This design was run with a modified .lib file in place of the original IHP SG13G2 PDK's. Gate delays, capacitances and power were changed (see the excerpt below), so these are not the results of the original IHP SG13G2. The PDK's .lef, .gds and wire RC files are unchanged.

--- src/rtl/fig_08c_pixel_flush.sv ---
// fig_08c_pixel_flush
//   Flush sequencer between the 8-plane pixel bit matrix and game-pak RAM.
//   On start it latches one planar row (64 bits), its per-pixel dirty mask and
//   the row's RAM byte address, then writes one byte per active bitplane.
//   Rows that are only partly dirty are read-modify-written so clean pixels keep
//   their RAM contents. done and clear_n pulse together when the row is committed.
//
// Ports
//   clk, reset_n          clock (rising edge), asynchronous active-low reset
//   start                 flush request, only honoured while idle
//   bpp_mode              0: 2 planes, 1: 4 planes, 2/3: 8 planes
//   base_addr             RAM address of the plane-0 byte of the row
//   dirty                 per-pixel written flags, bit7 = leftmost pixel
//   data                  planar row, plane p byte = data[8p+7:8p]
//   busy                  high from the accepted start until done
//   done                  one-cycle pulse when the row is committed
//   clear_n               one-cycle low pulse with done, clears matrix dirty flags
//   ram_req/ram_we        request (held until ram_ack) and direction (1 = write)
//   ram_addr/ram_wdata    transaction address and write byte, stable under ram_req
//   ram_rdata/ram_ack     read byte and completion strobe from RAM

module fig_08c_pixel_flush #(
  parameter int ADDR_W = 16
) (
  input  logic              clk,
  input  logic              reset_n,
  input  logic              start,
  input  logic [1:0]        bpp_mode,
  input  logic [ADDR_W-1:0] base_addr,
  input  logic [7:0]        dirty,
  input  logic [63:0]       data,
  output logic              busy,
  output logic              done,
  output logic              clear_n,
  output logic              ram_req,
  output logic              ram_we,
  output logic [ADDR_W-1:0] ram_addr,
  output logic [7:0]        ram_wdata,
  input  logic [7:0]        ram_rdata,
  input  logic              ram_ack
);

  typedef enum logic [2:0] {
    IDLE,
    RD,
    WR,
    GAP,
    FIN
  } state_t;

  state_t            state;
  logic [2:0]        p;
  logic [2:0]        last_p;
  logic [63:0]       data_q;
  logic [7:0]        dirty_q;
  logic [ADDR_W-1:0] base_q;
  logic [7:0]        m;
  logic              after_read;

  // SNES tile interleave: planes come in pairs 16 bytes apart.
  function automatic logic [ADDR_W-1:0] plane_addr(input logic [ADDR_W-1:0] base,
                                                   input logic [2:0] pl);
    logic [ADDR_W-1:0] off;
    off      = '0;
    off[5:4] = pl[2:1];
    off[0]   = pl[0];
    return base + off;
  endfunction

  function automatic logic [7:0] merge_byte(input logic [7:0] d,
                                            input logic [7:0] old,
                                            input logic [7:0] msk);
    return (d & msk) | (old & ~msk);
  endfunction

  always_ff @(posedge clk or negedge reset_n) begin
    if (!reset_n) begin
      state      <= IDLE;
      p          <= '0;
      last_p     <= '0;
      data_q     <= '0;
      dirty_q    <= '0;
      base_q     <= '0;
      m          <= '0;
      after_read <= 1'b0;
      busy       <= 1'b0;
      done       <= 1'b0;
      clear_n    <= 1'b1;
      ram_req    <= 1'b0;
      ram_we     <= 1'b0;
      ram_addr   <= '0;
      ram_wdata  <= '0;
    end else begin
      done    <= 1'b0;
      clear_n <= 1'b1;
      case (state)
        IDLE: begin
          if (start) begin
            data_q  <= data;
            dirty_q <= dirty;
            base_q  <= base_addr;
            p       <= '0;
            m       <= '0;
            case (bpp_mode)
              2'd0:    last_p <= 3'd1;
              2'd1:    last_p <= 3'd3;
              default: last_p <= 3'd7;
            endcase
            if (dirty == 8'h00) begin
              // Nothing to commit: straight to the done/clear pulse.
              state   <= FIN;
              busy    <= 1'b0;
              done    <= 1'b1;
              clear_n <= 1'b0;
            end else if (dirty == 8'hFF) begin
              state     <= WR;
              busy      <= 1'b1;
              ram_req   <= 1'b1;
              ram_we    <= 1'b1;
              ram_addr  <= base_addr;
              ram_wdata <= data[7:0];
            end else begin
              state    <= RD;
              busy     <= 1'b1;
              ram_req  <= 1'b1;
              ram_we   <= 1'b0;
              ram_addr <= base_addr;
            end
          end
        end

        RD: begin
          if (ram_ack) begin
            m          <= ram_rdata;
            ram_req    <= 1'b0;
            after_read <= 1'b1;
            state      <= GAP;
          end
        end

        WR: begin
          if (ram_ack) begin
            ram_req    <= 1'b0;
            after_read <= 1'b0;
            p          <= p + 3'd1;
            if (p == last_p) begin
              state   <= FIN;
              busy    <= 1'b0;
              done    <= 1'b1;
              clear_n <= 1'b0;
            end else begin
              state <= GAP;
            end
          end
        end

        GAP: begin
          // p already points at the plane for the next transaction here:
          // unchanged after a read, advanced after a write.
          ram_req  <= 1'b1;
          ram_addr <= plane_addr(base_q, p);
          if (after_read || dirty_q == 8'hFF) begin
            state     <= WR;
            ram_we    <= 1'b1;
            ram_wdata <= merge_byte(data_q[{p, 3'b000} +: 8], m, dirty_q);
          end else begin
            state  <= RD;
            ram_we <= 1'b0;
          end
        end

        FIN: begin
          state <= IDLE;
        end

        default: begin
          state <= IDLE;
        end
      endcase
    end
  end

endmodule

--- config.mk ---
export PLATFORM = ihp-sg13g2
export DESIGN_NAME = fig_08c_pixel_flush
export DESIGN_NICKNAME = d
export VERILOG_FILES = /design/src/rtl/fig_08c_pixel_flush.sv
export SDC_FILE = /design/constraint.sdc
export NUM_CORES = 1
export LEC_CHECK = 0
export BUFFER_PORTS_ARGS = -buffer_cell sg13g2_buf_2
export CORE_MARGIN = 20
export CORE_UTILIZATION = 45
export CTS_CLUSTER_SIZE = 5
export DETAILED_ROUTE_END_ITERATION = 12
export GPL_TIMING_DRIVEN = 1
export LIB_FILES = /design/modified/sg13g2_stdcell_typ_1p20V_25C.lib
export PLACE_DENSITY = 0.65
export SETUP_SLACK_MARGIN = 0.05
export SLEW_MARGIN = 25
export SYNTH_ARGS = -nofsm -noshare
export SYNTH_HDL_FRONTEND = slang
export SYNTH_SLANG_ARGS = --single-unit
--- constraint.sdc ---
create_clock -name clk -period 1.6 [get_ports clk]
set_input_delay 0.24 -clock clk [delete_from_list [all_inputs] [get_ports clk]]
set_output_delay 0.24 -clock clk [all_outputs]
set_load 0.005 [all_outputs]
--- ihp-sg13g2_excerpts/config.mk ---
# From ihp-sg13g2/config.mk (excerpt)
# A value set with ?= is a default, which the design's own settings replace.
export DONT_USE_CELLS += \
sg13g2_lgcp_1 \
sg13g2_sighold \
sg13g2_slgcp_1 \
sg13g2_dfrbp_2
export IO_PLACER_V ?= Metal2
export IO_PLACER_H ?= Metal3
export MIN_ROUTING_LAYER    ?= Metal2
export MAX_ROUTING_LAYER    ?= Metal5
--- ihp-sg13g2_excerpts/tech.lef ---
# From ihp-sg13g2/lef/sg13g2_tech.lef (excerpt)
LAYER Metal1
  TYPE ROUTING ;
  DIRECTION HORIZONTAL ;
  PITCH 0.42 ;
  WIDTH 0.16 ;
END Metal1
LAYER Metal2
  TYPE ROUTING ;
  DIRECTION VERTICAL ;
  PITCH 0.48 ;
  WIDTH 0.20 ;
END Metal2
LAYER Metal3
  TYPE ROUTING ;
  DIRECTION HORIZONTAL ;
  PITCH 0.42 ;
  WIDTH 0.20 ;
END Metal3
LAYER Metal4
  TYPE ROUTING ;
  DIRECTION VERTICAL ;
  PITCH 0.48 ;
  WIDTH 0.20 ;
END Metal4
LAYER Metal5
  TYPE ROUTING ;
  DIRECTION HORIZONTAL ;
  PITCH 0.42 ;
  WIDTH 0.20 ;
END Metal5
# From ihp-sg13g2/lef/sg13g2_stdcell.lef (excerpt)
SITE CoreSite
  CLASS CORE ;
  SIZE 0.48 BY 3.78 ;
END CoreSite
--- ihp-sg13g2_excerpts/setRC.tcl ---
# From ihp-sg13g2/setRC.tcl (excerpt)
# Resistance in kohm and capacitance in pF, per um of wire. Final timing uses extracted values instead.
set_layer_rc -layer Metal2 -resistance 2.53519E-03 -capacitance 1.69121E-04
set_layer_rc -layer Metal3 -resistance 1.54329E-03 -capacitance 1.82832E-04
set_layer_rc -layer Metal4 -resistance 6.31424E-04 -capacitance 1.66454E-04
set_layer_rc -layer Metal5 -resistance 6.84051E-04 -capacitance 8.57431E-05
set_wire_rc -signal -resistance 2.07259E-03 -capacitance 1.73072E-04
set_wire_rc -clock -resistance 2.48603E-03 -capacitance 1.44812E-04
--- ihp-sg13g2_excerpts/modified/cells.lib ---
/* modified .lib: these are not the original PDK's values */
/* An excerpt, not the whole library; the values are the modified ones that the flow read. Cells:
   for some kinds of gate, the type with the most instances after synthesis of run 1. Some cells of
   the worst setup path after layout of run 1 are included. Some of that path's arcs have their
   delay table, with only the index points near the path's slews and loads. The other tables are
   samples, cut to their first index points. Other cells, attributes and tables are omitted. */
/* /design/modified/sg13g2_stdcell_typ_1p20V_25C.lib (modified) */
library (sg13g2_stdcell_typ_1p20V_25C) {
  delay_model : table_lookup;
  capacitive_load_unit (1,pf);
  leakage_power_unit : "1pW";
  time_unit : "1ns";
  voltage_unit : "1V";
  input_threshold_pct_fall : 50;
  input_threshold_pct_rise : 50;
  nom_voltage : 1.2;
  output_threshold_pct_fall : 50;
  output_threshold_pct_rise : 50;
  slew_lower_threshold_pct_fall : 20;
  slew_lower_threshold_pct_rise : 20;
  slew_upper_threshold_pct_fall : 80;
  slew_upper_threshold_pct_rise : 80;
  power_lut_template (POWER_7x7ds1) {
    variable_1 : input_transition_time;
    variable_2 : total_output_net_capacitance;
  }
  lu_table_template (TIMING_DELAY_7x7ds1) {
    variable_1 : input_net_transition;
    variable_2 : total_output_net_capacitance;
  }
  power_lut_template (passive_POWER_7x1ds1) {
    variable_1 : input_transition_time;
  }
  cell (sg13g2_a22oi_1) {
    area : 10.8486;
    cell_leakage_power : 233.293;
    pin (Y) {
      direction : "output";
      function : "!((A1*A2)+(B1*B2))";
      max_capacitance : 0.3;
      timing () {
        related_pin : "A1";
        timing_sense : negative_unate;
        timing_type : combinational;
        cell_rise (TIMING_DELAY_7x7ds1) {
          index_1 ("0.0186, 0.0966, 0.174");
          index_2 ("0.001, 0.0234, 0.039");
          values ( \
            "0.0632681, 0.217093, 0.322617", \
            "0.0959728, 0.256062, 0.362021", \
            "0.115421, 0.288497, 0.395405" \
          );
        }
      }
    }
    pin (A1) {
      direction : "input";
      capacitance : 0.002576;
      rise_capacitance : 0.00255687;
      fall_capacitance : 0.00259512;
    }
    pin (A2) {
      direction : "input";
      capacitance : 0.00256942;
      rise_capacitance : 0.00261206;
      fall_capacitance : 0.00252679;
    }
    pin (B1) {
      direction : "input";
      capacitance : 0.00252143;
      rise_capacitance : 0.00263529;
      fall_capacitance : 0.00240758;
    }
    pin (B2) {
      direction : "input";
      capacitance : 0.00250277;
      rise_capacitance : 0.0025554;
      fall_capacitance : 0.00245016;
    }
  }
  cell (sg13g2_and4_1) {
    area : 14.5152;
    cell_leakage_power : 209.634;
    pin (X) {
      direction : "output";
      function : "(A*B*C*D)";
      max_capacitance : 0.3;
      timing () {
        related_pin : "A";
        timing_sense : positive_unate;
        timing_type : combinational;
        cell_rise (TIMING_DELAY_7x7ds1) {
          index_1 ("0.0186, 0.0966");
          index_2 ("0.001, 0.0234, 0.039");
          values ( \
            "0.152469, 0.263511, 0.324572", \
            "0.192772, 0.304733, 0.365686" \
          );
        }
      }
    }
    pin (A) {
      direction : "input";
      capacitance : 0.0020617;
      rise_capacitance : 0.00205007;
      fall_capacitance : 0.00207333;
    }
    pin (B) {
      direction : "input";
      capacitance : 0.00217134;
      rise_capacitance : 0.00220133;
      fall_capacitance : 0.00214134;
    }
    pin (C) {
      direction : "input";
      capacitance : 0.00216734;
      rise_capacitance : 0.00220542;
      fall_capacitance : 0.00212925;
    }
    pin (D) {
      direction : "input";
      capacitance : 0.00217426;
      rise_capacitance : 0.00222056;
      fall_capacitance : 0.00212795;
    }
  }
  cell (sg13g2_buf_1) {
    area : 7.2576;
    cell_leakage_power : 174.301;
    pin (X) {
      direction : "output";
      function : "A";
      max_capacitance : 0.3;
      timing () {
        related_pin : "A";
        timing_sense : positive_unate;
        timing_type : combinational;
        cell_rise (TIMING_DELAY_7x7ds1) {
          index_1 ("0.0186, 0.0966, 0.174, 0.3294");
          index_2 ("0.001, 0.0234, 0.039, 0.0648, 0.108");
          values ( \
            "0.056162, 0.130306, 0.179547, 0.260825, 0.396595", \
            "0.093761, 0.168628, 0.217949, 0.2991, 0.435077", \
            "0.11728, 0.19298, 0.242208, 0.323495, 0.459291", \
            "0.150186, 0.229056, 0.27819, 0.359111, 0.494747" \
          );
        }
      }
    }
    pin (A) {
      direction : "input";
      capacitance : 0.00210495;
      rise_capacitance : 0.00213224;
      fall_capacitance : 0.00207767;
    }
  }
  cell (sg13g2_dfrbpq_1) {
    area : 48.9888;
    cell_leakage_power : 663.671;
    pin (Q) {
      direction : "output";
      function : "IQ";
      max_capacitance : 0.3;
      timing () {
        related_pin : "CLK";
        timing_sense : non_unate;
        timing_type : rising_edge;
        cell_rise (TIMING_DELAY_7x7ds1) {
          index_1 ("0.0186, 0.0966");
          index_2 ("0.001, 0.0234");
          values ( \
            "0.178196, 0.252574", \
            "0.221027, 0.29606" \
          );
        }
      }
    }
    pin (CLK) {
      direction : "input";
      capacitance : 0.00240962;
      rise_capacitance : 0.00258333;
      fall_capacitance : 0.00220696;
      internal_power () {
        rise_power (passive_POWER_7x1ds1) {
          index_1 ("0.0186, 0.0966, 0.174");
          values ( \
            "0.0110468, 0.0106605, 0.0106869" \
          );
        }
      }
    }
    pin (D) {
      direction : "input";
      capacitance : 0.00123507;
      rise_capacitance : 0.00122629;
      fall_capacitance : 0.00124386;
    }
    pin (RESET_B) {
      direction : "input";
      capacitance : 0.00442539;
      rise_capacitance : 0.00443403;
      fall_capacitance : 0.00441819;
    }
    ff (IQ,IQN) {
      clear : "RESET_B'";
      clocked_on : "CLK";
      next_state : "D";
    }
  }
  cell (sg13g2_inv_1) {
    area : 5.4432;
    cell_leakage_power : 81.2741;
    pin (Y) {
      direction : "output";
      function : "!(A)";
      max_capacitance : 0.3;
      timing () {
        related_pin : "A";
        timing_sense : negative_unate;
        timing_type : combinational;
        cell_rise (TIMING_DELAY_7x7ds1) {
          index_1 ("0.0186, 0.0966, 0.174");
          index_2 ("0.001, 0.0234");
          values ( \
            "0.0178913, 0.0738603", \
            "0.0346551, 0.11082", \
            "0.0430296, 0.140096" \
          );
        }
      }
    }
    pin (A) {
      direction : "input";
      capacitance : 0.00217926;
      rise_capacitance : 0.00221859;
      fall_capacitance : 0.00213994;
    }
  }
  cell (sg13g2_mux2_1) {
    area : 18.144;
    cell_leakage_power : 342.411;
    pin (X) {
      direction : "output";
      function : "(!S*A0)+(S*A1)";
      max_capacitance : 0.3;
      timing () {
        related_pin : "A1";
        timing_sense : positive_unate;
        timing_type : combinational;
        cell_fall (TIMING_DELAY_7x7ds1) {
          index_1 ("0.0186, 0.0966, 0.174");
          index_2 ("0.001, 0.0234");
          values ( \
            "0.0853543, 0.151156", \
            "0.113234, 0.179905", \
            "0.134375, 0.202916" \
          );
        }
      }
      internal_power () {
        related_pin : "S";
        rise_power (POWER_7x7ds1) {
          index_1 ("0.0186, 0.0966, 0.174");
          index_2 ("0.001, 0.0234");
          values ( \
            "0.00771525, 0.00803876", \
            "0.00763762, 0.00794472", \
            "0.0076111, 0.00785802" \
          );
        }
      }
    }
    pin (A0) {
      direction : "input";
      capacitance : 0.00278055;
      rise_capacitance : 0.00282301;
      fall_capacitance : 0.00273808;
    }
    pin (A1) {
      direction : "input";
      capacitance : 0.00288461;
      rise_capacitance : 0.0029269;
      fall_capacitance : 0.00284232;
    }
    pin (S) {
      direction : "input";
      capacitance : 0.00505031;
      rise_capacitance : 0.00509659;
      fall_capacitance : 0.00500403;
    }
  }
  cell (sg13g2_nand2_1) {
    area : 7.2576;
    cell_leakage_power : 101.557;
    pin (Y) {
      direction : "output";
      function : "!(A*B)";
      max_capacitance : 0.3;
      internal_power () {
        related_pin : "B";
        rise_power (POWER_7x7ds1) {
          index_1 ("0.0186, 0.0966, 0.174");
          index_2 ("0.001, 0.0234");
          values ( \
            "0.00107416, 0.00115541", \
            "0.000990158, 0.00108045", \
            "0.00105422, 0.00104649" \
          );
        }
      }
    }
    pin (A) {
      direction : "input";
      capacitance : 0.00236646;
      rise_capacitance : 0.00240066;
      fall_capacitance : 0.00233226;
    }
    pin (B) {
      direction : "input";
      capacitance : 0.00244206;
      rise_capacitance : 0.00253874;
      fall_capacitance : 0.00234536;
    }
  }
  cell (sg13g2_nand2b_1) {
    area : 9.072;
    pin (Y) {
      direction : "output";
      function : "!(!A_N*B)";
      max_capacitance : 0.3;
      timing () {
        related_pin : "A_N";
        timing_sense : positive_unate;
        timing_type : combinational;
        cell_rise (TIMING_DELAY_7x7ds1) {
          index_1 ("0.0186, 0.0966, 0.174");
          index_2 ("0.001, 0.0234");
          values ( \
            "0.0390674, 0.0881723", \
            "0.0640808, 0.113614", \
            "0.0798563, 0.129842" \
          );
        }
      }
    }
    pin (A_N) {
      direction : "input";
      capacitance : 0.00183859;
      rise_capacitance : 0.00186312;
      fall_capacitance : 0.00181405;
    }
    pin (B) {
      direction : "input";
      capacitance : 0.0024808;
      rise_capacitance : 0.00257784;
      fall_capacitance : 0.00238377;
    }
  }
  cell (sg13g2_nand3_1) {
    area : 9.072;
    pin (Y) {
      direction : "output";
      function : "!(A*B*C)";
      max_capacitance : 0.3;
      timing () {
        related_pin : "B";
        timing_sense : negative_unate;
        timing_type : combinational;
        cell_fall (TIMING_DELAY_7x7ds1) {
          index_1 ("0.0186, 0.0966, 0.174");
          index_2 ("0.001, 0.0234");
          values ( \
            "0.0399861, 0.141482", \
            "0.0594757, 0.167299", \
            "0.0723277, 0.190958" \
          );
        }
      }
    }
    pin (A) {
      direction : "input";
      capacitance : 0.00236141;
      rise_capacitance : 0.00239091;
      fall_capacitance : 0.00233192;
    }
    pin (B) {
      direction : "input";
      capacitance : 0.00246778;
      rise_capacitance : 0.00255423;
      fall_capacitance : 0.00238134;
    }
    pin (C) {
      direction : "input";
      capacitance : 0.00244292;
      rise_capacitance : 0.00254221;
      fall_capacitance : 0.00234363;
    }
  }
  cell (sg13g2_nor3_1) {
    area : 9.072;
    cell_leakage_power : 116.003;
    pin (Y) {
      direction : "output";
      function : "!(A+B+C)";
      max_capacitance : 0.3;
      timing () {
        related_pin : "A";
        timing_sense : negative_unate;
        timing_type : combinational;
        cell_rise (TIMING_DELAY_7x7ds1) {
          index_1 ("0.0186, 0.0966");
          index_2 ("0.001, 0.0234");
          values ( \
            "0.0606456, 0.217726", \
            "0.0808486, 0.239357" \
          );
        }
      }
    }
    pin (A) {
      direction : "input";
      capacitance : 0.00267977;
      rise_capacitance : 0.00264342;
      fall_capacitance : 0.00271612;
    }
    pin (B) {
      direction : "input";
      capacitance : 0.00268981;
      rise_capacitance : 0.00268126;
      fall_capacitance : 0.00269837;
    }
    pin (C) {
      direction : "input";
      capacitance : 0.0025799;
      rise_capacitance : 0.0026488;
      fall_capacitance : 0.00251099;
    }
  }
  cell (sg13g2_o21ai_1) {
    area : 9.072;
    cell_leakage_power : 205.157;
    pin (Y) {
      direction : "output";
      function : "!((A1+A2)*B1)";
      max_capacitance : 0.3;
      timing () {
        related_pin : "A1";
        timing_sense : negative_unate;
        timing_type : combinational;
        cell_fall (TIMING_DELAY_7x7ds1) {
          index_1 ("0.0186, 0.0966, 0.174");
          index_2 ("0.001, 0.0234, 0.039");
          values ( \
            "0.0458793, 0.13997, 0.204035", \
            "0.0724801, 0.174789, 0.239318", \
            "0.0889871, 0.204235, 0.271312" \
          );
        }
      }
    }
    pin (A1) {
      direction : "input";
      capacitance : 0.00374242;
      rise_capacitance : 0.00384524;
      fall_capacitance : 0.0036396;
    }
    pin (A2) {
      direction : "input";
      capacitance : 0.00370807;
      rise_capacitance : 0.00391557;
      fall_capacitance : 0.00350056;
    }
    pin (B1) {
      direction : "input";
      capacitance : 0.00356269;
      rise_capacitance : 0.00366258;
      fall_capacitance : 0.0034628;
    }
  }
  cell (sg13g2_or2_1) {
    area : 9.072;
    cell_leakage_power : 118.342;
    pin (X) {
      direction : "output";
      function : "(A+B)";
      max_capacitance : 0.3;
      timing () {
        related_pin : "A";
        timing_sense : positive_unate;
        timing_type : combinational;
        cell_rise (TIMING_DELAY_7x7ds1) {
          index_1 ("0.0186, 0.0966, 0.174");
          index_2 ("0.001, 0.0234");
          values ( \
            "0.0687674, 0.149256", \
            "0.114107, 0.195234", \
            "0.143346, 0.225534" \
          );
        }
      }
    }
    pin (A) {
      direction : "input";
      capacitance : 0.00212313;
      rise_capacitance : 0.002115;
      fall_capacitance : 0.00213124;
    }
    pin (B) {
      direction : "input";
      capacitance : 0.00197552;
      rise_capacitance : 0.00202011;
      fall_capacitance : 0.00193093;
    }
  }
  cell (sg13g2_xnor2_1) {
    area : 14.5152;
    cell_leakage_power : 157.761;
    pin (Y) {
      direction : "output";
      function : "!(A^B)";
      max_capacitance : 0.3;
      timing () {
        related_pin : "A";
        timing_sense : non_unate;
        timing_type : combinational;
        cell_rise (TIMING_DELAY_7x7ds1) {
          index_1 ("0.0186, 0.0966");
          index_2 ("0.001, 0.0234, 0.039");
          values ( \
            "0.0652753, 0.223698, 0.331616", \
            "0.0983254, 0.2623, 0.370655" \
          );
        }
      }
    }
    pin (A) {
      direction : "input";
      capacitance : 0.00640884;
      rise_capacitance : 0.00644668;
      fall_capacitance : 0.006371;
    }
    pin (B) {
      direction : "input";
      capacitance : 0.00580067;
      rise_capacitance : 0.00582496;
      fall_capacitance : 0.00577639;
    }
  }
}
(results with the modified .lib)
* Use of the excerpt's cells after synthesis of run 1
** Instances and area
- dfrbpq_1 :: number 135, area 6613.5 µm²
- mux2_1 :: number 95, area 1723.7 µm²
- nand2_1 :: number 42, area 304.8 µm²
- nand3_1 :: number 33, area 299.4 µm²
- o21ai_1 :: number 27, area 244.9 µm²
- inv_1 :: number 26, area 141.5 µm²
- a22oi_1 :: number 23, area 249.5 µm²
- buf_1 :: number 20, area 145.2 µm²
- nand2b_1 :: number 19, area 172.4 µm²
- nor3_1 :: number 13, area 117.9 µm²
- xnor2_1 :: number 8, area 116.1 µm²
- and4_1 :: number 7, area 101.6 µm²
- or2_1 :: number 4, area 36.3 µm²
- other types (19) :: number 125, area 1658.4 µm²
- all cells :: number 577, area 11925.2 µm²

* Worst setup path after layout of run 1, arc by arc
Loads are pin plus wire capacitance. Wire resistance can move a delay away from a plain table lookup.
** Launch
- Kind :: flip-flop to flip-flop
- Clock arrival at the launching flip-flop :: 0.4048 ns
** Arcs
- dfrbpq_1 :: pins CLK to Q, transitions rise to rise, input wire delay 0.0000 ns, slew at the input 0.0263 ns, load capacitance 0.0136 pF, arc delay 0.2243 ns, arrival at the output 0.6291 ns
- buf_2 :: pins A to X, transitions rise to rise, input wire delay 0.0003 ns, slew at the input 0.0730 ns, load capacitance 0.0533 pF, arc delay 0.1828 ns, arrival at the output 0.8122 ns
- buf_1 :: pins A to X, transitions rise to rise, input wire delay 0.0011 ns, slew at the input 0.1303 ns, load capacitance 0.0440 pF, arc delay 0.2438 ns, arrival at the output 1.0570 ns
- buf_1 :: pins A to X, transitions rise to rise, input wire delay 0.0007 ns, slew at the input 0.2082 ns, load capacitance 0.0216 pF, arc delay 0.1946 ns, arrival at the output 1.2524 ns
- nand2b_1 :: pins A_N to Y, transitions rise to rise, input wire delay 0.0002 ns, slew at the input 0.1098 ns, load capacitance 0.0038 pF, arc delay 0.0730 ns, arrival at the output 1.3257 ns
- nand3_1 :: pins B to Y, transitions rise to fall, input wire delay 0.0000 ns, slew at the input 0.0251 ns, load capacitance 0.0193 pF, arc delay 0.1249 ns, arrival at the output 1.4506 ns
- nand3_1 :: pins C to Y, transitions fall to rise, input wire delay 0.0005 ns, slew at the input 0.1556 ns, load capacitance 0.0044 pF, arc delay 0.0669 ns, arrival at the output 1.5180 ns
- o21ai_1 :: pins A1 to Y, transitions rise to fall, input wire delay 0.0000 ns, slew at the input 0.0473 ns, load capacitance 0.0050 pF, arc delay 0.0729 ns, arrival at the output 1.5910 ns
- mux2_1 :: pins A1 to X, transitions fall to fall, input wire delay 0.0000 ns, slew at the input 0.0498 ns, load capacitance 0.0020 pF, arc delay 0.0996 ns, arrival at the output 1.6906 ns
** End of the path
- Arrival time :: 1.6906 ns
- Data required time :: 1.8717 ns
- Slack :: 0.1811 ns

(results with the modified .lib)
==> flow_summary.yaml, run 1 <==
grt:
  grt_overflow: 0
  grt_pass1_vias: 5403
  grt_max_degree: 17
  antenna_found_initial: 0
  grt_pass1_wl_mm: 38.8
  grt_use_total: 0.0834
floorplanning:
  die_w_um: 203
  rows: 42
  core_area_mm2: 0.0258
  initial_core_util: 0.463
  tapCellCount: 0
  die_y_um: 203
  ioPinCount: 131
  die-area_mm2: 0.0411
yosys:
  ys_types: 32
  synth_area_leaders: "dfrbpq_1, mux2_1, mux4_1"
  netlist_instances: 577
  muxShareOfSynthArea: 0.170
  ys.flop_type: "dfrbpq_1"
  synth.largest_area_cell: "dfrbpq_1"
  synth-xor-area-share: 0.0183
  synth_fp_nets: 679
  synth_area_mm2: 0.0119
  synth_most_common_cell: "dfrbpq_1"
  synth_comb_area_leader: "multiplexers"
  synth.top_cell.area_share: 0.555
  syn_avg_cell_area_um2: 20.7
  synth_seq_area_share: 0.555
  synth_seq_cells: 135
  synth-compound-area-share: 0.0731
  yosys.area_share.simple: 0.128
  yosys_warnings: 1
  ys_top_cells_by_count: "dfrbpq_1, mux2_1, nand2_1"
timing:
  setup_violations: 0
  rsz0062_at_grt: "false"
  holdWs_ns: 0.0249
  drv_fanout: 1
  slew_headroom: 0.894
  tns_ns: 0
  period_minus_slack_ns: 1.42
  finalCritPeriodShare: 0.887
  skew_ns: 0.00837
  slew_violations: 0
  setup_slack_ns: 0.181
  fmax_ghz: 0.705
  worstMarginPinSlew_ns: 0.266
  finalHoldViolations: 0
clocking:
  cts_setup_buffers: 0
  cts_htree_levels: 5
  cts_tree: "done"
  cts-resized-gates: 0
  cts_hold_buf: 3
  clock_latency_ns: 0.41
  path_clk_slew_ns: 0.03
  root_buffer: "buf_8"
  cts_max_path_buffers: 3
  clock-sinks: 135
  cts_buffers: 49
critical_path:
  crit_path_start: "p[0]"
  r2r_cells: 8
  crit_type: "reg2reg"
  crit_path_start_kind: "flop"
  reg2reg_to: "ram_wdata[2]"
  cp.arrival_ns: 1.69
  reg2reg_slack_ns: 0.18
  end_kind: "flop"
  r2r-start: "p[0]"
  critPathRequiredTime_ns: 1.87
  crit_end: "ram_wdata[2]"
  path_max_fanout: 8
detailed_routing:
  drt-total-wl_mm: 25.6
  dr_total_vias: 4991
  ant_nets: 0
  wl_metal2_mm: 13.5
  wl_per_cell_um: 31.6
  viasPerCell: 6.15
  first_pass_iters: 4
  wl_metal4_um: 562
  drtIter0Drc: 233
  dr_wl_metal3_mm: 11.6
  drc: 0
finish:
  fin_cells: 811
  num-fill-cells: 1335
  fin_area_mm2: 0.0151
  num_antenna_cells: 0
  layout.nets: 908
  fin_util: 0.585
  drive_gt1_frac: 0.259
  synthToLayoutAreaGrowth_pct: 26.3
placement:
  port_buffers: 130
  routabilityCongestion: 0.570
  place_hpwl_mm: 20.3
  dp_cells: 740
  placed_area_mm2: 0.0133
  preCtsSetupSlack_ns: 0.138
power:
  ir_drop_mv: 8.45
  p_leak_nw: 755
  p_total_mw: 14.5
  p_per_area_mw_per_mm2: 963
flow_run:
  maxCapViolCount: 0
status:
  status: "complete, but fails checks"
  violations: "fanout limit"
hold_path:
  hp-class: "in2reg"
  min_path_cells: 3
## flip-flops by register name, summed over array words and instances (netlist names)
register and cells:
data_q 64, base_q 16, ram_addr 16, dirty_q 8
m 8, ram_wdata 8, last_p 3, p 3
state 3, after_read 1, busy 1, clear_n 1
done 1, ram_req 1, ram_we 1
## placed cells by master, fill, tap and decap left out, types with 19 or more instances in the layout
cell,n
buf_2,149
dfrbpq_1,135
mux2_1,95
buf_1,61
nand2_1,42
buf_8,37
nand3_1,33
o21ai_1,27
inv_1,26
a22oi_1,23
a21oi_1,21
nand2b_1,19
## area by class of cell
| cell class | instances | area [um^2] | share of cell area |
|---|---|---|---|
| inverter | 26 | 142 | 0.00939 |
| sequential | 135 | 6610 | 0.439 |
| timing repair buffer | 224 | 2100 | 0.139 |
| clock buffer | 56 | 1570 | 0.104 |
| multi-input combinational | 370 | 4640 | 0.308 |
## power by group
group	internal [mW]	switching [mW]
logic	1.66	1.62
clock network	2.52	1.13
registers	6.86	0.713
## worst min path at each step
stage             endpoint  slack (ns)     startpoint
2_1_floorplan  ram_addr[2]        0.27    ram_addr[2]
6_report        base_q[14]        0.02  base_addr[14]
3_3_place_gp   ram_addr[2]        0.28    ram_addr[2]
5_1_grt         data_q[23]     0.00004       data[23]
3_5_place_dp   ram_addr[2]        0.28    ram_addr[2]
4_1_cts         data_q[10]      0.0007       data[10]
## kinds of logic after synthesis
family                 Yosys count
AND/OR/NAND/NOR                167
flip-flops                     135
multiplexers                   103
AO/OA/AOI/OAI                   85
buffers and inverters           72
XOR/XNOR                        15
## metal layers
metal,vias to the layer above,global-route usage,part of all wire
Metal2,2278,0.206,0.53
Metal3,83,0.135,0.45
Metal1,2630,-,-
Metal4,0,0,0.022
Metal5,-,0,0
## critical path, stage by stage (launching register included)
cell and delay (ns):
dfrbpq_1 0.22, buf_2 0.18, buf_1 0.24, buf_1 0.19
nand2b_1 0.07, nand3_1 0.12, nand3_1 0.07, o21ai_1 0.07
mux2_1 0.10
(Power assumes the default switching activity.)
==> run 2, diff against run 1 <==
SETUP_SLACK_MARGIN = 0.2   (was 0.05)
(results with the modified .lib)
==> flow_summary.yaml, run 2 (synthesis results as in run 1) <==
power:
  p_per_area_mw_per_mm2: 959
  p_leak_nw: 752
  ir_drop_mv: 9.11
  p_total_mw: 14.6
floorplanning:
  die_w_um: 203
  tapCellCount: 0
  die_y_um: 203
  die-area_mm2: 0.0411
  rows: 42
  ioPinCount: 131
  initial_core_util: 0.463
  core_area_mm2: 0.0258
hold_path:
  min-delay-start: "base_addr[14]"
  min_path_cells: 3
  hp-class: "in2reg"
  whs_endpoint: "base_q[14]"
grt:
  grt_pass1_wl_mm: 38.8
  metal3_usage: 0.135
  use_metal4: 0
  top_usage_layer: "Metal2"
  antenna_found_initial: 0
  grt_overflow: 0
  grt_use_total: 0.0834
  grt_pass1_vias: 5403
  grt_max_degree: 17
  gr-usage-metal2: 0.206
critical_path:
  path_cells: "and4_1, nand4_1, a21oi_2, buf_2, xnor2_1, o21ai_1"
  path_buf_inv: 1
  end_kind: "flop"
  r2r-start: "base_q[2]"
  critPathRequiredTime_ns: 1.87
  crit_type: "reg2reg"
  crit_path_start_kind: "flop"
  cp.arrival_ns: 1.59
  r2r_cells: 6
  reg2reg_to: "ram_addr[7]"
  cp_slowest_cell: "and4_1"
  reg2reg_slack_ns: 0.27
  cp_top_family: "simple AND/OR/NAND/NOR gates"
  path_max_fanout: 6
  worst_path_largest_cell_delay_ns: 0.25
finish:
  drive_gt1_frac: 0.276
  reg_top3: "data_q: 64 flops, base_q: 16 flops, ram_addr: 16 flops"
  fin_area_mm2: 0.0152
  layout.nets: 919
  layout_common_cells: "buf_2, dfrbpq_1, mux2_1"
  num_antenna_cells: 0
  synthToLayoutAreaGrowth_pct: 27.6
  regMostFlops: "data_q"
  final_common_cell: "buf_2"
  largest_register_ff_count: 64
flow_run:
  maxCapViolCount: 0
detailed_routing:
  wl_per_cell_um: 31.2
  drc: 0
  drt-total-wl_mm: 25.7
  ant_nets: 0
  dr_total_vias: 5024
  viasPerCell: 6.11
  first_pass_iters: 4
  drtIter0Drc: 228
timing:
  worstMarginPinSlew_ns: 0.251
  finalHoldViolations: 0
  fmax_ghz: 0.754
  period_minus_slack_ns: 1.33
  skew_ns: 0.00768
  slew_headroom: 0.900
  drv_fanout: 1
  tns_ns: 0
  slew_violations: 0
  finalCritPeriodShare: 0.829
  rsz0062_at_grt: "false"
  setup_violations: 0
placement:
  place_hpwl_mm: 20.3
  port_buffers: 130
  routabilityCongestion: 0.570
  placed_area_mm2: 0.0133
status:
  status: "complete, but fails checks"
  violations: "fanout limit"
clocking:
  root_buffer: "buf_8"
  cts_buffers: 49
  clock_latency_ns: 0.41
  cts_tree: "done"
  cts_max_path_buffers: 3
  clock-sinks: 135
  path_clk_slew_ns: 0.03
  cts_htree_levels: 5
## run 2: cell types whose count changed in the layout (fill, tap and decap cells not counted), sizes merged
cell | before | now
buf | 265 | 276
## run 2: worst min-delay path, delay by kind of cell
kind	cells	cell delay [ns]
buffers and inverters	1	0.08
AOI/OAI and AO/OA	1	0.04
and+or+nand+nor	1	0.03
## run 2: worst max-delay path by stage
stage,start,end,cells past startpoint
2_1_floorplan,p[0],ram_addr[14],8
3_3_place_gp,start,ram_addr[0],7
3_5_place_dp,dirty[6],ram_addr[4],7
4_1_cts,p[0],ram_wdata[5],8
5_1_grt,base_q[2],ram_addr[7],6
6_report,base_q[2],ram_addr[7],6
## run 2: routing by layer
| layer | routed length (um) | vias to the layer above | part of all wire |
|---|---|---|---|
| Metal1 | - | 2653 | - |
| Metal2 | 13500 | 2283 | 0.53 |
| Metal3 | 11500 | 86 | 0.45 |
| Metal4 | 564 | 2 | 0.022 |
| Metal5 | 12 | - | 0.00047 |
## run 2: per-stage QoR
| stage | cells | hold WS (ns) | setup slack (ns) | util |
|---|---|---|---|---|
| 2_1_floorplan | 577 | 0.273 | 0.353 | - |
| 3_3_place_gp | 740 | 0.275 | 0.170 | 0.515 |
| 3_5_place_dp | 740 | 0.282 | 0.138 | 0.515 |
| 4_1_cts | 799 | 0.000695 | 0.217 | 0.577 |
| 5_1_grt | 822 | 0.0000356 | 0.192 | 0.591 |
| 6_report | 822 | 0.0221 | 0.273 | 0.591 |
## run 2: layout make-up
class	count	area [um^2]
clock buffers	56	1570
multi-input cells	370	4650
repair buffers	235	2250
fillers	1331	10500
flip-flops and latches	135	6620
inverters	26	142
## run 2: what timing repair did
item / CTS / global route
pin swaps: 0 / 5
setup buffers: 0 / 11
endpoints found under the hold margin: 3 / 12
setup endpoints to repair: 1 / 91
hold buffers: 3 / 12
gates resized for setup: 1 / 22
## run 2: report_power, final
group	internal [mW]	total (mW)	switching (mW)
registers	6.86	7.57	0.712
clock network	2.52	3.64	1.12
logic	1.74	3.38	1.64
==> run 3, diff against run 2 <==
PLACE_DENSITY = 0.68   (was 0.65)
clock period = 1.2 ns   (was 1.6 ns; I/O delays follow)
(results with the modified .lib)
==> flow_summary.yaml, run 3 (synthesis results as in run 1) <==
timing:
  drv_fanout: 1
  finalHoldViolations: 0
  rsz0062_at_grt: "true"
  finalCritPeriodShare: 1.04
  setup_violations: 12
  period_minus_slack_ns: 1.25
  skew_ns: 0.00645
  worstMarginPinSlew_ns: 0.248
  fmax_ghz: 0.798
  slew_headroom: 0.901
  setup_slack_ns: -0.0525
  slew_violations: 0
  tns_ns: -0.332
floorplanning:
  die-area_mm2: 0.0411
  initial_core_util: 0.463
  core_area_mm2: 0.0258
  rows: 42
  tapCellCount: 0
  die_y_um: 203
  die_w_um: 203
  ioPinCount: 131
finish:
  drive_gt1_frac: 0.305
  layout_common_cells: "buf_2, dfrbpq_1, mux2_1"
  regMostFlops: "data_q"
  largest_register_ff_count: 64
  fin_cells: 972
  reg_top3: "data_q: 64 flops, base_q: 16 flops, ram_addr: 16 flops"
  layout.nets: 1069
  final_common_cell: "buf_2"
  synthToLayoutAreaGrowth_pct: 51.9
  num_antenna_cells: 0
critical_path:
  cp_slowest_cell: "dfrbpq_2"
  worst_path_largest_cell_delay_ns: 0.21
  cp.arrival_ns: 1.53
  crit_type: "reg2reg"
  reg2reg_to: "busy"
  path_buf_inv: 3
  path_max_fanout: 7
  path_cells: "buf_2, buf_8, buf_8, xor2_1, nor4_2, a21oi_1, nand2b_2, a21o_1"
  crit_path_start: "p[0]"
  r2r-start: "p[0]"
  crit_path_start_kind: "flop"
  critPathRequiredTime_ns: 1.48
  end_kind: "flop"
  reg2reg_slack_ns: -0.05
  r2r_cells: 8
  worst_path_most_repeated_cell: "buf_8"
  cp_top_family: "buffers and inverters"
detailed_routing:
  drtIter0Drc: 278
  wl_metal4_um: 799
  wl_per_cell_um: 30.4
  highest_layer: "Metal5"
  first_pass_iters: 4
  dr_wl_metal3_mm: 11.7
  drt-total-wl_mm: 29.5
  viasPerCell: 6.00
  ant_nets: 0
  dr_total_vias: 5830
  drc: 0
  wl_metal2_mm: 17.0
clocking:
  clock-sinks: 135
  clock_latency_ns: 0.42
  root_buffer: "buf_8"
  cts_tree: "done"
  cts_max_path_buffers: 3
  path_clk_slew_ns: 0.03
  cts_buffers: 49
  cts_htree_levels: 5
power:
  p_total_mw: 21.1
  ir_drop_mv: 15.7
  p_leak_nw: 741
  p_per_area_mw_per_mm2: 1170
grt:
  grt_use_total: 0.0937
  grt_pass1_vias: 6012
  grt_max_degree: 17
  grt_pass1_wl_mm: 43.6
  grt_overflow: 0
  antenna_found_initial: 0
placement:
  preCtsSetupSlack_ns: -0.134
  dp_cells: 796
  place_hpwl_mm: 20.9
  routabilityCongestion: 0.555
  port_buffers: 130
status:
  status: "complete, but fails checks"
  violations: "fanout limit, setup timing"
flow_run:
  maxCapViolCount: 0
hold_path:
  whs_endpoint: "last_p[1]"
  hp-class: "in2reg"
  min_path_cells: 3
  min-delay-start: "bpp_mode[0]"
## run 3: cell count changes in the layout (fill, tap and decap cells not counted), sizes merged
cell / change
buf: +76
dlygate4sd3: +74
## run 3: repair_timing
| action | in CTS | in global routing |
|---|---|---|
| hold endpoints to repair | 100 | 0 |
| setup buffers | 17 | 14 |
| hold buffers | 89 | 0 |
| pin swaps | 12 | 23 |
| gates resized for setup | 48 | 57 |
| endpoints found under the setup margin | 131 | 134 |
## run 3: worst max path at each step
stage,endpoint,depth (start not counted)
after floorplan,ram_addr[14],8
after global placement,base_q[5],6
after detailed placement,base_q[3],6
after CTS,ram_addr[8],6
after global routing,ram_addr[8],6
final,busy,8
## run 3: final cells by class
class | instances | area, um^2
sequential | 135 | 6630
inverter | 26 | 147
timing repair buffer | 385 | 5030
fill | 1058 | 7640
multi-input combinational | 370 | 4750
clock buffer | 56 | 1570
## run 3: per-layer routing
metal	vias up	GRT usage
Metal2	2728	0.250
Metal3	146	0.136
Metal5	-	0
Metal1	2952	-
Metal4	4	0.00107
## run 3: worst min-delay path: cells and delay by family
kind            cells  cell delay, ns
compound gates      2            0.13
buf+inv             1            0.07
## run 3: power breakdown
part	total [mW]	switching, mW	internal, mW
Sequential	10.0	0.885	9.16
Combinational	6.20	2.73	3.47
Clock	4.89	1.52	3.37
## run 3: per-stage QoR
| step | util | area (um^2) | hold slack, ns |
|---|---|---|---|
| after CTS | 0.676 | 17400 | 0.0206 |
| after global placement | 0.542 | 14000 | 0.282 |
| final | 0.704 | 18100 | 0.0415 |
| after floorplan | - | 12200 | 0.273 |
| after detailed placement | 0.542 | 14000 | 0.282 |
| after global routing | 0.704 | 18100 | 0.0320 |
